`src/rtl/alu_issue_ctrl.sv`:
```
// alu_issue_ctrl
//   Issue-side controller for a combinational ALU. It decodes an RV32
//   instruction when the instruction is captured into the ISSUE stage. It then
//   drives ALU control and operands from the ISSUE registers. The ALU result,
//   the branch resolution (BEQ/BNE) and the branch target are captured into the
//   RESULT stage, which is presented to writeback.
//   The two stages use a valid/ready handshake. A flush input kills every
//   in-flight instruction.
//
// Ports
//   clk, rst                  clock, synchronous active-high reset
//   in_valid/in_ready         upstream handshake
//   in_instr/in_rs1/in_rs2/in_pc  instruction word, register values, PC
//   flush                     drop ISSUE and RESULT contents
//   alu_ctr/alu_a/alu_b       to ALU (AND=0, OR=1, ADD=2, SUB=3)
//   alu_out/alu_zero          from ALU
//   wb_valid/wb_ready         downstream handshake
//   wb_we/wb_rd/wb_data       register write request
//   br_taken/br_target        branch resolution (qualified by wb_valid)
//   illegal                   unsupported instruction (qualified by wb_valid)
//
// Build option
//   ALU_ISSUE_BYPASS_EN : when defined, operands are forwarded from the
//   RESULT stage if it holds a pending write to the source register.

module alu_issue_ctrl #(
  parameter int XLEN  = 32,
  parameter int CTR_W = 2
) (
  input  logic             clk,
  input  logic             rst,
  input  logic             in_valid,
  output logic             in_ready,
  input  logic [31:0]      in_instr,
  input  logic [XLEN-1:0]  in_rs1,
  input  logic [XLEN-1:0]  in_rs2,
  input  logic [XLEN-1:0]  in_pc,
  input  logic             flush,
  output logic [CTR_W-1:0] alu_ctr,
  output logic [XLEN-1:0]  alu_a,
  output logic [XLEN-1:0]  alu_b,
  input  logic [XLEN-1:0]  alu_out,
  input  logic             alu_zero,
  output logic             wb_valid,
  input  logic             wb_ready,
  output logic             wb_we,
  output logic [4:0]       wb_rd,
  output logic [XLEN-1:0]  wb_data,
  output logic             br_taken,
  output logic [XLEN-1:0]  br_target,
  output logic             illegal
);

  localparam logic [CTR_W-1:0] CTR_AND = 2'd0;
  localparam logic [CTR_W-1:0] CTR_OR  = 2'd1;
  localparam logic [CTR_W-1:0] CTR_ADD = 2'd2;
  localparam logic [CTR_W-1:0] CTR_SUB = 2'd3;

  localparam logic [6:0] OP_R = 7'b0110011;
  localparam logic [6:0] OP_I = 7'b0010011;
  localparam logic [6:0] OP_B = 7'b1100011;

  localparam logic [1:0] BR_NONE = 2'd0;
  localparam logic [1:0] BR_EQ   = 2'd1;
  localparam logic [1:0] BR_NE   = 2'd2;

  // instruction fields
  logic [6:0]      opcode_s;
  logic [2:0]      funct3_s;
  logic [6:0]      funct7_s;
  logic [4:0]      rd_s;
  logic [XLEN-1:0] imm_i_s;
  logic [XLEN-1:0] imm_b_s;

  assign opcode_s = in_instr[6:0];
  assign funct3_s = in_instr[14:12];
  assign funct7_s = in_instr[31:25];
  assign rd_s     = in_instr[11:7];
  assign imm_i_s  = {{(XLEN-12){in_instr[31]}}, in_instr[31:20]};
  assign imm_b_s  = {{(XLEN-13){in_instr[31]}}, in_instr[31], in_instr[7],
                     in_instr[30:25], in_instr[11:8], 1'b0};

  // source operand values, optionally forwarded from RESULT
  logic [XLEN-1:0] rs1_s;
  logic [XLEN-1:0] rs2_s;

`ifdef ALU_ISSUE_BYPASS_EN
  logic fwd1_s;
  logic fwd2_s;
  assign fwd1_s = wb_valid && wb_we && (wb_rd != 5'd0) && (wb_rd == in_instr[19:15]);
  assign fwd2_s = wb_valid && wb_we && (wb_rd != 5'd0) && (wb_rd == in_instr[24:20]);
  assign rs1_s  = fwd1_s ? wb_data : in_rs1;
  assign rs2_s  = fwd2_s ? wb_data : in_rs2;
`else
  // register index fields only matter when forwarding is built in
  logic unused_rs_idx_s;
  assign unused_rs_idx_s = ^in_instr[19:15];
  assign rs1_s = in_rs1;
  assign rs2_s = in_rs2;
`endif

  // decoded controls for the instruction being captured
  logic [CTR_W-1:0] dec_ctr_s;
  logic [XLEN-1:0]  dec_a_s;
  logic [XLEN-1:0]  dec_b_s;
  logic             dec_we_s;
  logic [1:0]       dec_br_s;
  logic             dec_ill_s;

  // Instruction decode; anything unrecognised becomes an illegal ADD 0+0.
  always_comb begin
    dec_ctr_s = CTR_ADD;
    dec_a_s   = '0;
    dec_b_s   = '0;
    dec_we_s  = 1'b0;
    dec_br_s  = BR_NONE;
    dec_ill_s = 1'b0;
    case (opcode_s)
      OP_R: begin
        dec_a_s = rs1_s;
        dec_b_s = rs2_s;
        if (funct7_s == 7'b0000000) begin
          dec_we_s = 1'b1;
          case (funct3_s)
            3'b000:  dec_ctr_s = CTR_ADD;
            3'b111:  dec_ctr_s = CTR_AND;
            3'b110:  dec_ctr_s = CTR_OR;
            default: dec_ill_s = 1'b1;
          endcase
        end else if ((funct7_s == 7'b0100000) && (funct3_s == 3'b000)) begin
          dec_we_s  = 1'b1;
          dec_ctr_s = CTR_SUB;
        end else begin
          dec_ill_s = 1'b1;
        end
      end
      OP_I: begin
        dec_a_s  = rs1_s;
        dec_b_s  = imm_i_s;
        dec_we_s = 1'b1;
        case (funct3_s)
          3'b000:  dec_ctr_s = CTR_ADD;
          3'b111:  dec_ctr_s = CTR_AND;
          3'b110:  dec_ctr_s = CTR_OR;
          default: dec_ill_s = 1'b1;
        endcase
      end
      OP_B: begin
        dec_a_s   = rs1_s;
        dec_b_s   = rs2_s;
        dec_ctr_s = CTR_SUB;
        case (funct3_s)
          3'b000:  dec_br_s  = BR_EQ;
          3'b001:  dec_br_s  = BR_NE;
          default: dec_ill_s = 1'b1;
        endcase
      end
      default: dec_ill_s = 1'b1;
    endcase
    // illegal encodings never write and present zero operands
    if (dec_ill_s) begin
      dec_ctr_s = CTR_ADD;
      dec_a_s   = '0;
      dec_b_s   = '0;
      dec_we_s  = 1'b0;
      dec_br_s  = BR_NONE;
    end else begin
      dec_we_s = dec_we_s && (rd_s != 5'd0);
    end
  end

  // ISSUE stage state beyond the ALU-facing registers
  logic            issue_valid_r;
  logic [4:0]      iss_rd_r;
  logic            iss_we_r;
  logic [1:0]      iss_br_r;
  logic [XLEN-1:0] iss_pc_r;
  logic [XLEN-1:0] iss_bimm_r;
  logic            iss_ill_r;

  logic res_adv_s;
  logic accept_s;
  logic br_taken_s;

  assign res_adv_s = !wb_valid || wb_ready;
  assign in_ready  = !flush && (!issue_valid_r || res_adv_s);
  assign accept_s  = in_valid && in_ready;

  // Branch resolution from the ALU zero flag of the instruction in ISSUE.
  always_comb begin
    br_taken_s = 1'b0;
    case (iss_br_r)
      BR_EQ:   br_taken_s = alu_zero;
      BR_NE:   br_taken_s = !alu_zero;
      default: br_taken_s = 1'b0;
    endcase
  end

  // ISSUE and RESULT stage registers; flush outranks every advance.
  always_ff @(posedge clk) begin
    if (rst) begin
      issue_valid_r <= 1'b0;
      alu_ctr       <= CTR_ADD;
      alu_a         <= '0;
      alu_b         <= '0;
      iss_rd_r      <= 5'd0;
      iss_we_r      <= 1'b0;
      iss_br_r      <= BR_NONE;
      iss_pc_r      <= '0;
      iss_bimm_r    <= '0;
      iss_ill_r     <= 1'b0;
      wb_valid      <= 1'b0;
      wb_we         <= 1'b0;
      wb_rd         <= 5'd0;
      wb_data       <= '0;
      br_taken      <= 1'b0;
      br_target     <= '0;
      illegal       <= 1'b0;
    end else if (flush) begin
      issue_valid_r <= 1'b0;
      wb_valid      <= 1'b0;
    end else begin
      if (res_adv_s) begin
        wb_valid <= issue_valid_r;
        if (issue_valid_r) begin
          wb_we     <= iss_we_r;
          wb_rd     <= iss_rd_r;
          wb_data   <= alu_out;
          br_taken  <= br_taken_s;
          br_target <= iss_pc_r + iss_bimm_r;
          illegal   <= iss_ill_r;
        end
      end
      if (accept_s) begin
        issue_valid_r <= 1'b1;
        alu_ctr       <= dec_ctr_s;
        alu_a         <= dec_a_s;
        alu_b         <= dec_b_s;
        iss_rd_r      <= rd_s;
        iss_we_r      <= dec_we_s;
        iss_br_r      <= dec_br_s;
        iss_pc_r      <= in_pc;
        iss_bimm_r    <= imm_b_s;
        iss_ill_r     <= dec_ill_s;
      end else if (res_adv_s) begin
        issue_valid_r <= 1'b0;
      end
    end
  end

endmodule

```
`config.mk`:
```
export PLATFORM = ihp-sg13g2
export DESIGN_NAME = alu_issue_ctrl
export DESIGN_NICKNAME = d
export VERILOG_FILES = /design/src/rtl/alu_issue_ctrl.sv
export SDC_FILE = /design/constraint.sdc
export NUM_CORES = 1
export LEC_CHECK = 0
export BUFFER_PORTS_ARGS = -buffer_cell sg13g2_buf_2
export CAP_MARGIN = 20
export CORE_UTILIZATION = 50
export CTS_CLUSTER_DIAMETER = 200
export DETAILED_ROUTE_END_ITERATION = 12
export GPL_TIMING_DRIVEN = 0
export PLACE_DENSITY = 0.78
export RECOVER_POWER = 25
export SYNTH_ARGS = -nofsm -noshare
export SYNTH_HDL_FRONTEND = slang
export SYNTH_SLANG_ARGS = --single-unit
```
`constraint.sdc`:
```
create_clock -name clk -period 2.36 [get_ports clk]
set_input_delay 0.354 -clock clk [delete_from_list [all_inputs] [get_ports clk]]
set_output_delay 0.354 -clock clk [all_outputs]
set_load 0.02 [all_outputs]
```
==> results of run 1 <==
area by class of cell:
cell class | instances | share of cell area (%)
buffer | 111 | 4.32
clock buffer | 49 | 6.39
clock inverter | 4 | 0.0924
inverter | 18 | 0.416
multi-input combinational | 784 | 30.8
sequential | 188 | 39.1
tie | 188 | 5.79
timing repair buffer | 370 | 13.1
synthesized netlist by cell type (all sizes together), types with 9 or more instances:
library cell,number
nor4,10
nor3,18
a22oi,85
nand3,29
nand2,217
xnor2,17
o21ai,38
and3,9
nand2b,10
nor2b,12
a21o,33
inv,18
xor2,12
nor2,103
dfrbpq,188
and2,17
a21oi,123
buf,111
final timing paths:
| kind | to | slack, ps |
|---|---|---|
| worst min-delay path | issue_valid_r | 130 |
| worst max register to register | br_target[29] | 210 |
| worst min register to register | br_target[21] | 290 |
| worst max-delay path | br_target[29] | 210 |
logic make-up (layout without fill, tap and decap cells):
kind of cell,after synthesis,count (layout)
compound gates,284,284
xor+xnor,29,29
buf+inv,129,552
flops,188,188
mux,5,5
other cells,1,188
simple gates,466,466
layout by cell type (no fill, tap or decap), drive strengths merged:
cell,count
nand3b,7
nand2b,10
a21o,33
or3,7
a22oi,85
nand4,8
and4,3
or4,8
dfrbpq,188
tiehi,188
nor3,18
buf,530
and3,9
o21ai,38
nand3,29
xnor2,17
and2,17
nor2b,12
inv,22
xor2,12
mux2,5
a221oi,5
nor2,103
a21oi,123
nand2,217
nor4,10
or2,8
power groups by stage:
stage               sequential, uW  clock, uW  combinational, uW
floorplan                     4440          0                234
global placement              4440          0                415
detailed placement            4440          0                447
CTS                           4400       3050                449
global route                  4400       3190                504
finish                        4400       3040                457
metal layers:
metal	vias to the layer above	GRT usage, %
Metal1	4941	-
Metal4	5	0.293
Metal2	4442	29.4
Metal3	257	20.3
Metal5	-	0
through the flow:
| stage | util, % | power, uW | cells |
|---|---|---|---|
| final | 67.9 | 7890 | 1712 |
| after global routing | 67.9 | 8100 | 1712 |
| after CTS | 68.3 | 7900 | 1712 |
| after detailed placement | 63.9 | 4890 | 1659 |
| after global placement | 62.4 | 4850 | 1587 |
| after floorplan | - | 4680 | 1289 |
worst max-delay path, delay by kind of cell, from the launching register on:
kind                   cells  cell delay [ps]
flip-flops                 1              250
buffers and inverters      3              430
AO/OA/AOI/OAI              7              950
multiplexers               1              190
AND/OR/NAND/NOR            1              170
sequential cells by signal, indices dropped and copies added (netlist names):
name	cells
alu_a	32
alu_b	32
br_target	32
iss_pc_r	32
wb_data	32
iss_bimm_r	8
wb_rd	5
iss_rd_r	4
alu_ctr	2
iss_br_r	2
br_taken	1
illegal	1
iss_ill_r	1
iss_we_r	1
issue_valid_r	1
wb_valid	1
wb_we	1
==> flow_summary.yaml, run 1 <==
synthesis:
  syn_inst: 1102
  synth_area_leaders: "dfrbpq_1, nand2_1, a21oi_1, a22oi_1, nor2_1"
  synth_top_area_share_pct: 52.4
  synth_top_area_cell: "dfrbpq_1"
  synth_xor_area_share_pct: 2.39
  synth-simple-area-share_pct: 21.9
  synth_area_mm2: 0.0176
  synth_comb_area_leader: "simple AND/OR/NAND/NOR gates"
  yosys_warnings: 1
  muxShareOfSynthArea_pct: 0.516
  synth_cell_types: 37
  synth-compound-area-share_pct: 16.4
  ys_seq_area_share_pct: 52.4
  syn_avg_cell_area_um2: 16.0
  ys_seq_elements: 188
  synth-main-ff-cell: "dfrbpq_1"
global_routing:
  grt_pass1_vias: 9847
  grt_overflow: 0
  grt_use_total_pct: 12.3
  antenna_found_initial: 0
  grt_max_degree: 17
  grt_pass1_wl_um: 69100
worst_setup_path:
  startpoint: "iss_bimm_r[6]"
  worstPathArrival_ps: 2390
  path_max_fanout: 8
  worst_path_max_delay_cell: "dfrbpq_1"
  worstSetupPathType: "flip-flop to flip-flop"
  critical_path_required_ps: 2590
  crit_chain: "a22oi_1 -> a221oi_1 -> and2_2 -> a21oi_2 -> a221oi_1 -> buf_4 -> buf_16 -> buf_1 -> a22oi_1 -> o21ai_1 -> mux2_1 -> o21ai_1"
  slowest_delay_ps: 250
  r2r-start: "iss_bimm_r[6]"
  start_kind: "flip-flop"
  worst_r2r_path_depth: 12
  setup.worst_path.end_class: "flip-flop"
pwr:
  leakagePower_uw: 0.825
  sequentialPowerShare_pct: 55.7
  power_density_mw_per_mm2: 335
  swShare_pct: 16.7
  combPwrFrac_pct: 5.8
  p_clk_share_pct: 38.5
  switchingPower_uw: 1320
  p_int_uw: 6580
  peakVddDrop_v: 0.00892
routing:
  drc_errors: 0
  wl_metal3_um: 21600
  wl_metal4_um: 1590
  post_drt_wl_per_cell_um: 27.1
  drt_iter0_markers: 467
  vias: 9645
  viasPerCell: 5.63
  wl_metal2_um: 23200
  routed_wl_um: 46400
  firstDrtPassIters: 5
  ant_nets: 0
  routed.top_layer: "Metal5"
sta:
  worst_pin_slew_ps: 314
  drv_slew: 0
  setup_viol: 0
  rsz0062_at_grt: "false"
  clock.fmax_mhz: 464
  hold_slack_ps: 131
  finClkSkew_ps: 18.1
  finalCritPeriodShare_pct: 91.3
  setup_ws_ps: 206
  layout_min_cycle_time_ps: 2150
  drv_fanout: 1
  hold_viol: 0
  max_slew_margin_pct: 87.5
  fin_tns_setup_ps: 0
clocking:
  cts_root_buffer: "buf_8"
  clk_latency_ps: 380
  holdBufCountCts: 0
  cts.repair.resized: 0
  postCtsSetupBuffers: 0
  cts_htree_levels: 5
  clkSinkCount: 188
  clk_pin_slew_ps: 30
  cts_inserted_buffers: 49
  cts_tree: "built"
  clockBufferDepth: 3
min_path:
  holdCritStartpoint: "flush"
  hold_depth: 2
  hold_path.class: "input port to flip-flop"
die:
  ios: 306
  fp.coreArea_mm2: 0.0347
  die_h_um: 223
  num_rows: 49
  die_w_um: 223
  dieArea_mm2: 0.0495
  initial_core_util_pct: 50.7
  taps: 0
cells_and_area:
  fillers: 1735
  final_nets: 1876
  drive_gt1_share_pct: 17.8
  ff_latch_area_mm2: 0.00921
  fin_area_mm2: 0.0236
  diodes: 0
  syn_to_final_growth_pct: 33.9
  multi_input_area_mm2: 0.00726
placed_design:
  post-place-ws_ps: 209
  gp_congestion: 0.612
  port_buffers: 298
  dpl.hpwl_um: 38000
  placed_area_mm2: 0.0222
run_status:
  status: "finished, violations left"
  violations: "max-fanout violations"
run:
  max-cap-violations: 0
No activity file was read; power rests on OpenSTA's default activity.
==> run 2: changes to the inputs <==
Settings changed: MAX_ROUTING_LAYER set to Metal4.
==> run 2 against run 1 <==
Clock power about the same. Critical endpoint unchanged. Die area unchanged. Clock skew down 2.4 ps. Global-route usage up 4.7 points. Cell area unchanged. The flow still finishes with violations (max-fanout violations). Sequential power about the same. Highest routed layer is now Metal4.
==> flow_summary.yaml, run 2 (same netlist as run 1, synthesis figures left out) <==
die:
  taps: 0
  dieArea_mm2: 0.0495
  fp.coreArea_mm2: 0.0347
  ios: 306
  die_h_um: 223
  initial_core_util_pct: 50.7
  num_rows: 49
  die_w_um: 223
clocking:
  cts_inserted_buffers: 49
  cts_htree_levels: 5
  holdBufCountCts: 0
  cts_tree: "built"
  cts.repair.resized: 0
  cts_root_buffer: "buf_8"
  clockBufferDepth: 3
  clkSinkCount: 188
  postCtsSetupBuffers: 0
  clk_pin_slew_ps: 30
  clk_latency_ps: 380
global_routing:
  antenna_found_initial: 0
  grt_overflow: 0
  grt_use_total_pct: 16.9
  grt_pass1_vias: 9908
  grt_max_degree: 17
  grt_pass1_wl_um: 69200
cells_and_area:
  syn_to_final_growth_pct: 33.9
  final_nets: 1876
  layout_common_cells: "buf_1, buf_2, nand2_1"
  fin_area_mm2: 0.0236
  drive_gt1_share_pct: 17.8
  final_common_cell: "buf_1"
  diodes: 0
  fin_cells: 1712
  fillers: 1736
  multi_input_area_mm2: 0.00726
  ff_latch_area_mm2: 0.00921
worst_setup_path:
  cp_top_family: "compound AO/OA/AOI/OAI gates"
  start_kind: "flip-flop"
  worst-r2r-setup-slack_ps: 210
  worstSetupPathType: "flip-flop to flip-flop"
  worst_r2r_path_depth: 12
  worst_path_max_delay_cell: "a221oi_1"
  slowest_delay_ps: 250
  path_max_fanout: 8
  critical_path_required_ps: 2590
  worstPathArrival_ps: 2380
  r2r-start: "iss_bimm_r[6]"
  worstReg2RegEnd: "br_target[29]"
  cp.buffers_inverters: 3
  setup.worst_path.end_class: "flip-flop"
  crit_chain: "a22oi_1 -> a221oi_1 -> and2_2 -> a21oi_2 -> a221oi_1 -> buf_4 -> buf_16 -> buf_1 -> a22oi_1 -> o21ai_1 -> mux2_1 -> o21ai_1"
sta:
  setup_viol: 0
  finalCritPeriodShare_pct: 91.1
  fin_tns_setup_ps: 0
  hold_slack_ps: 129
  max_slew_margin_pct: 87.3
  finClkSkew_ps: 15.7
  worst_pin_slew_ps: 320
  clock.fmax_mhz: 465
  hold_viol: 0
  layout_min_cycle_time_ps: 2150
  drv_fanout: 1
  rsz0062_at_grt: "false"
  drv_slew: 0
pwr:
  sequentialPowerShare_pct: 55.7
  swShare_pct: 16.7
  peakVddDrop_v: 0.00889
  combPwrFrac_pct: 5.8
  leakagePower_uw: 0.825
  p_clk_share_pct: 38.5
  switchingPower_uw: 1320
  p_int_uw: 6580
  power_density_mw_per_mm2: 335
placed_design:
  dpl.cell_count: 1659
  dpl.hpwl_um: 38000
  placed_area_mm2: 0.0222
  port_buffers: 298
  gp_congestion: 0.772
routing:
  ant_nets: 0
  viasPerCell: 5.61
  drc_errors: 0
  vias: 9605
  firstDrtPassIters: 5
  routed_wl_um: 46500
  drt_iter0_markers: 568
  post_drt_wl_per_cell_um: 27.1
run_status:
  violations: "max-fanout violations"
  status: "finished, violations left"
min_path:
  whs_endpoint: "issue_valid_r"
  holdCritStartpoint: "flush"
  hold_path.class: "input port to flip-flop"
  hold_depth: 2
run:
  max-cap-violations: 0
==> run 2: cell counts in the layout (fill, tap and decap cells not counted) <==
No cell type changed its count.
==> run 2: cell type report <==
cell class                 instances  area share, %
sequential                       188           39.1
multi-input combinational        784           30.8
timing repair buffer             370           13.1
clock buffer                      49           6.39
tie                              188           5.79
buffer                           111           4.32
inverter                          18          0.416
clock inverter                     4         0.0924
==> run 2: worst max-delay path by stage <==
stage | start | to | slack, ps | cells after the start
2_1_floorplan | iss_pc_r[6] | br_target[27] | 690 | 11
6_report | iss_bimm_r[6] | br_target[29] | 210 | 12
4_1_cts | iss_bimm_r[6] | br_target[29] | 260 | 12
3_5_place_dp | in_instr[2] | alu_a[16] | 210 | 12
5_1_grt | iss_bimm_r[6] | br_target[29] | 60 | 12
3_3_place_gp | iss_pc_r[6] | br_target[27] | 460 | 11
==> run 2: metal layers <==
metal | track usage [%] | up-vias | wire length, um
Metal1 | - | 4945 | -
Metal3 | 20.2 | 248 | 21600
Metal4 | 0.390 | 0 | 1710
Metal2 | 29.3 | 4412 | 23200
Metal5 | - | - | 0
==> run 2: worst register-to-register path, stage by stage (launching register included) <==
cell and delay (ps):
dfrbpq_1 240, a22oi_1 140, a221oi_1 250, and2_2 180
a21oi_2 70, a221oi_1 160, buf_4 180, buf_16 90
buf_1 160, a22oi_1 130, o21ai_1 160, mux2_1 190
o21ai_1 40
==> run 2: stage by stage <==
step | power [uW] | util (%) | setup WS [ps]
detailed placement | 4890 | 63.9 | 209
global route | 8100 | 67.9 | 63.0
global placement | 4850 | 62.4 | 464
CTS | 7900 | 68.3 | 256
finish | 7900 | 67.9 | 210
floorplan | 4680 | - | 687
==> run 2: power by group through the flow <==
stage / Clock (uW) / Combinational (uW) / Sequential (uW)
3_5_place_dp: 0 / 447 / 4440
5_1_grt: 3190 / 504 / 4400
4_1_cts: 3050 / 449 / 4400
2_1_floorplan: 0 / 234 / 4440
6_report: 3040 / 457 / 4400
3_3_place_gp: 0 / 415 / 4440
